<file path="src/rtl/btn_debounce_pulse.sv">
// btn_debounce_pulse
//
// Conditions one raw mechanical push-button for the LED matrix controller.
// The raw input is synchronized with a two-flop chain and then debounced by
// a stable-level counter. The block produces a debounced level plus clean
// single-cycle press/release pulses. Optional auto-repeat re-fires `pressed`
// while the key stays down, for stepping controls such as brightness.
//
// Parameters:
//   DEBOUNCE_CYCLES     stable synchronized samples needed to accept a change (>= 1)
//   REPEAT_EN           1 = auto-repeat on, 0 = off
//   REPEAT_DELAY_CYCLES cycles in DOWN before the first repeat pulse (>= 1)
//   REPEAT_RATE_CYCLES  cycles between subsequent repeat pulses (>= 1)
//
// Ports:
//   clk       system clock
//   rst       synchronous, active-high reset
//   btn       raw button, asynchronous to clk, active-high, bouncy
//   level     debounced button state
//   pressed   one-cycle pulse on each accepted press and on each repeat
//   released  one-cycle pulse on each accepted release
//   held      high from the first repeat pulse until release
//
// States:
//   IDLE         | button up, waiting for a high sample
//   PRESS_WAIT   | qualifying a press; any low sample abandons it
//   DOWN         | press accepted; auto-repeat timing runs here
//   RELEASE_WAIT | qualifying a release; any high sample returns to DOWN

module btn_debounce_pulse #(
  parameter int DEBOUNCE_CYCLES     = 1_000_000,
  parameter int REPEAT_EN           = 0,
  parameter int REPEAT_DELAY_CYCLES = 50_000_000,
  parameter int REPEAT_RATE_CYCLES  = 10_000_000
) (
  input  logic clk,
  input  logic rst,
  input  logic btn,
  output logic level,
  output logic pressed,
  output logic released,
  output logic held
);

  localparam int CW   = (DEBOUNCE_CYCLES > 1) ? $clog2(DEBOUNCE_CYCLES) : 1;
  localparam int RMAX = (REPEAT_DELAY_CYCLES > REPEAT_RATE_CYCLES) ?
                        REPEAT_DELAY_CYCLES : REPEAT_RATE_CYCLES;
  localparam int RW   = (RMAX > 1) ? $clog2(RMAX) : 1;

  localparam logic [CW-1:0] CNT_LAST  = CW'(DEBOUNCE_CYCLES - 1);
  localparam logic [RW-1:0] DELAY_LAST = RW'(REPEAT_DELAY_CYCLES - 1);
  localparam logic [RW-1:0] RATE_LAST  = RW'(REPEAT_RATE_CYCLES - 1);

  typedef enum logic [1:0] {
    IDLE         = 2'd0,
    PRESS_WAIT   = 2'd1,
    DOWN         = 2'd2,
    RELEASE_WAIT = 2'd3
  } state_t;

  logic          s1;
  logic          s2;
  state_t        state;
  state_t        state_nxt;
  logic [CW-1:0] cnt;
  logic [CW-1:0] cnt_nxt;
  logic [RW-1:0] rcnt;
  logic [RW-1:0] rcnt_nxt;
  logic          level_nxt;
  logic          pressed_nxt;
  logic          released_nxt;
  logic          held_nxt;

  always_ff @(posedge clk) begin
    if (rst) begin
      s1       <= 1'b0;
      s2       <= 1'b0;
      state    <= IDLE;
      cnt      <= '0;
      rcnt     <= '0;
      level    <= 1'b0;
      pressed  <= 1'b0;
      released <= 1'b0;
      held     <= 1'b0;
    end else begin
      s1       <= btn;
      s2       <= s1;
      state    <= state_nxt;
      cnt      <= cnt_nxt;
      rcnt     <= rcnt_nxt;
      level    <= level_nxt;
      pressed  <= pressed_nxt;
      released <= released_nxt;
      held     <= held_nxt;
    end
  end

  always_comb begin
    state_nxt    = state;
    cnt_nxt      = cnt;
    rcnt_nxt     = rcnt;
    level_nxt    = level;
    pressed_nxt  = 1'b0;
    released_nxt = 1'b0;
    held_nxt     = held;

    case (state)
      IDLE: begin
        if (s2) begin
          state_nxt = PRESS_WAIT;
          cnt_nxt   = '0;
        end
      end

      PRESS_WAIT: begin
        if (!s2) begin
          state_nxt = IDLE;
        end else if (cnt == CNT_LAST) begin
          state_nxt   = DOWN;
          level_nxt   = 1'b1;
          pressed_nxt = 1'b1;
          rcnt_nxt    = '0;
        end else begin
          cnt_nxt = cnt + CW'(1);
        end
      end

      DOWN: begin
        if (!s2) begin
          state_nxt = RELEASE_WAIT;
          cnt_nxt   = '0;
        end else if (REPEAT_EN != 0) begin
          // First repeat waits the long delay, later ones use the rate.
          if (!held) begin
            if (rcnt == DELAY_LAST) begin
              pressed_nxt = 1'b1;
              held_nxt    = 1'b1;
              rcnt_nxt    = '0;
            end else begin
              rcnt_nxt = rcnt + RW'(1);
            end
          end else begin
            if (rcnt == RATE_LAST) begin
              pressed_nxt = 1'b1;
              rcnt_nxt    = '0;
            end else begin
              rcnt_nxt = rcnt + RW'(1);
            end
          end
        end
      end

      RELEASE_WAIT: begin
        // rcnt is left untouched here so a release glitch only pauses
        // the repeat timer instead of restarting it.
        if (s2) begin
          state_nxt = DOWN;
        end else if (cnt == CNT_LAST) begin
          state_nxt    = IDLE;
          level_nxt    = 1'b0;
          released_nxt = 1'b1;
          held_nxt     = 1'b0;
          rcnt_nxt     = '0;
        end else begin
          cnt_nxt = cnt + CW'(1);
        end
      end

      default: begin
        state_nxt = IDLE;
      end
    endcase
  end

endmodule

</file>
<file path="config.mk">
export PLATFORM = ihp-sg13g2
export DESIGN_NAME = btn_debounce_pulse
export DESIGN_NICKNAME = d
export VERILOG_FILES = /design/src/rtl/btn_debounce_pulse.sv
export SDC_FILE = /design/constraint.sdc
export NUM_CORES = 1
export LEC_CHECK = 0
export ABC_CLOCK_PERIOD_IN_PS = 1900
export BUFFER_PORTS_ARGS = -buffer_cell sg13g2_buf_2
export CORE_ASPECT_RATIO = 1.5
export CORE_UTILIZATION = 30
export DETAILED_ROUTE_END_ITERATION = 8
export PLACE_DENSITY = 0.49
export SETUP_SLACK_MARGIN = 0.3
export SYNTH_ARGS = -nofsm -noshare
export SYNTH_HDL_FRONTEND = slang
export SYNTH_SLANG_ARGS = --single-unit
</file>
<file path="constraint.sdc">
create_clock -name clk -period 1.9 [get_ports clk]
set_clock_uncertainty 0.2 [all_clocks]
set_input_delay 0.38 -clock clk [delete_from_list [all_inputs] [get_ports clk]]
set_output_delay 0.38 -clock clk [all_outputs]
set_load 0.01 [all_outputs]
</file>
==> out/summary.txt <==
status: finished clean
P_leak: 355 nW
most common cell in the netlist: dfrbpq_1
Power Internal: 881 uW
I/O pin total: 7
First-pass DRT Iterations: 4
Bufs on Longest Clock Path: 2
All-Layer GR Usage: 0.0418
global-route wire length before repair: 7830 microns
Ys Warns: 1
DIE WIDTH: 113 microns
Seq/Total Area, Yosys: 0.486
Reg power frac: 0.748
diodes inserted: 0
Switching Fraction: 0.147
Max transition margin: 0.864
Synth Instances: 164
hold depth: 1
worst path required time: 1790 ps
Worst Tran Pin Value: 340 ps
CP Capture Type: flip-flop
Crit Path Category: reg -> reg
total negative slack: 0 ps
Switch Pwr: 151 uW
vias in the first global route: 1,266
Vias: 1,285
Max Slew Vio Count: 0
Worst Hold Path EP: s2
initial DRC count: 85
Max VDD drop: 2.55 mV
Commonest cells post-synth: 27 x dfrbpq_1, 20 x nor2_1, 12 x mux2_1
crit path DAT: 1390 ps
Final Hold Fails: 0
# port buffers: 5
TritonCTS Buffers: 5
CP startpoint kind: flip-flop
Skew-Pair Late Insertion Delay: 200 ps
worst reg2reg setup slack: 400 ps
share of cells above drive strength 1: 0.116
Crit Path Max Fanout: 7
RSZ-0062 raised after global routing: no
clock-pin slew on the worst setup and hold paths: 50 ps
Tcrit/Tclk final: 0.791
Initial Utilization: 0.311
pwr dens: 321 mW/mm^2
FMAX: 0.666 GHz
Remaining Overflow, GRT: 0
DRT Wirelength: 4970 microns
core box area: 0.00876 sq mm
Sink Count: 27
max-fanout violation count: 0
Hold Buf Count CTS: 0
Layout area overhead: 18.1%
Cell Area, Synth: 0.00272 sq mm
Main synth FF type: dfrbpq_1
Worst Hold Class: reg -> reg
Synth Register Bits: 27
htree depth: 2
vias per cell: 5.98
Max-cap violations: 0
Post-DP HPWL: 3680 microns
Comb pwr share: 0.036
std cell rows: 30
FF-to-FF End: cnt[2]
placed cell count: 195
final setup vio count: 0
die footprint: 0.0171 sq mm
clock power share: 0.216
R2R Path Start: cnt[1]
synth top area cells: dfrbpq_1 49%, mux2_1 8.0%, nor2_1 5.3%, nand4_1 4.4%, and2_1 3.7%
CTS tree: built
largest area contributor in the netlist: dfrbpq_1
top cell type's share of synthesized area: 0.486
Die Ht: 152 microns
initial antenna violation count: 0
Hold Crit Start: s1
crit path time final: 1500 ps
final non-filler cell total: 215
GP Congestion: 0.447
R2R depth: 5
clock root buffer: buf_4
nets: 219
Yosys cell types: 28
ANT nets after route: 0
syn avg cell area: 16.6 sq um
Wirelength per Cell: 23.1 microns
tapcell count: 0
largest net degree at the start of global routing: 9
DRC Markers: 0
==> metrics by stage <==
| stage | hold slack [ps] | total power [mW] | utilization | setup slack, ps | cell area, sq um |
|---|---|---|---|---|---|
| floorplan | 46.4 | 0.807 | - | 444 | 2910 |
| global placement | 47.4 | 0.817 | 0.337 | 192 | 2950 |
| detailed placement | 49.2 | 0.817 | 0.337 | 168 | 2950 |
| CTS | 62.7 | 1.04 | 0.353 | 309 | 3090 |
| global route | 74.4 | 1.07 | 0.367 | 298 | 3220 |
| finish | 61.0 | 1.03 | 0.367 | 398 | 3220 |
==> cells by family after synthesis <==
kind of cell | Yosys count | share of synthesized area
AND/OR/NAND/NOR | 90 | 0.314
flip-flops | 27 | 0.486
AO/OA/AOI/OAI | 13 | 0.0467
buffers and inverters | 13 | 0.0307
multiplexers | 12 | 0.0800
XOR/XNOR | 7 | 0.0373
other | 2 | 0.00533
==> cell type report <==
cell class | count | area [sq um]
Clock buffer | 5 | 72.6
Tie cell | 28 | 203
Multi-Input combinational cell | 122 | 1330
Clock inverter | 1 | 5.44
Sequential cell | 27 | 1330
Inverter | 7 | 38.1
Timing Repair Buffer | 25 | 236
Fill cell | 576 | 5550
==> layout by cell type, fill, tap and decap left out <==
cell type / netlist / routed
nand3_1: 8 / 8
nor4_2: 1 / 4
nand2b_1: 1 / 1
buf_1: 5 / 12
xor2_1: 4 / 4
nor2b_1: 6 / 6
or2_1: 1 / 1
nand2_1: 8 / 8
buf_8: 0 / 1
nor2_1: 20 / 20
dfrbpq_2: 0 / 2
mux2_1: 12 / 12
buf_4: 0 / 8
tiehi: 1 / 27
and4_1: 4 / 4
a21oi_1: 6 / 6
xnor2_1: 3 / 3
or3_1: 2 / 2
a221oi_1: 1 / 1
o21ai_1: 5 / 5
or4_1: 2 / 2
buf_2: 1 / 9
inv_1: 7 / 8
a21o_1: 1 / 1
nor3_1: 7 / 7
and2_1: 11 / 11
tielo: 1 / 1
dfrbpq_1: 27 / 25
nor4_1: 7 / 4
and3_2: 1 / 1
nand4_1: 11 / 11
==> worst max-delay path by stage <==
stage / from / endpoint / slack [ps] / cells past startpoint
2_1_floorplan: cnt[1] / level / 440 / 5
3_3_place_gp: cnt[1] / cnt[10] / 190 / 5
3_5_place_dp: cnt[1] / cnt[10] / 170 / 5
4_1_cts: cnt[14] / cnt[2] / 310 / 5
5_1_grt: cnt[0] / state[1] / 300 / 8
6_report: cnt[1] / cnt[2] / 400 / 5
==> layer usage <==
metal	track usage	vias to the layer above	share of wire	routed length, microns
Metal1	-	675	-	-
Metal2	0.119	565	0.60	3000
Metal3	0.0518	45	0.34	1700
Metal4	0.00376	0	0.054	267
Metal5	0	-	0	0
==> flip-flops by register name, indices dropped and copies added, names as in the netlist <==
register / flops
released: 1
pressed: 1
level: 1
s2: 1
cnt: 20
s1: 1
state: 2
==> power by group through the flow <==
stage / Combinational [mW] / Clock [mW] / Sequential, mW
finish: 0.0372 / 0.223 / 0.773
global route: 0.0418 / 0.261 / 0.771
CTS: 0.0337 / 0.234 / 0.772
detailed placement: 0.0335 / 0 / 0.784
global placement: 0.0330 / 0 / 0.784
floorplan: 0.0231 / 0 / 0.784
==> repair_timing <==
item,in CTS,in global routing
pin swaps,3,8
gates resized for setup,1,5
setup endpoints to repair,16,21
setup buffers,6,8
==> worst max-delay path, cell delays in order (launching register included) <==
cell	delay (ps)
dfrbpq_2	230
and3_2	180
nand4_1	160
or4_1	340
and4_1	150
mux2_1	130
No activity file was read; power rests on OpenSTA's default activity.
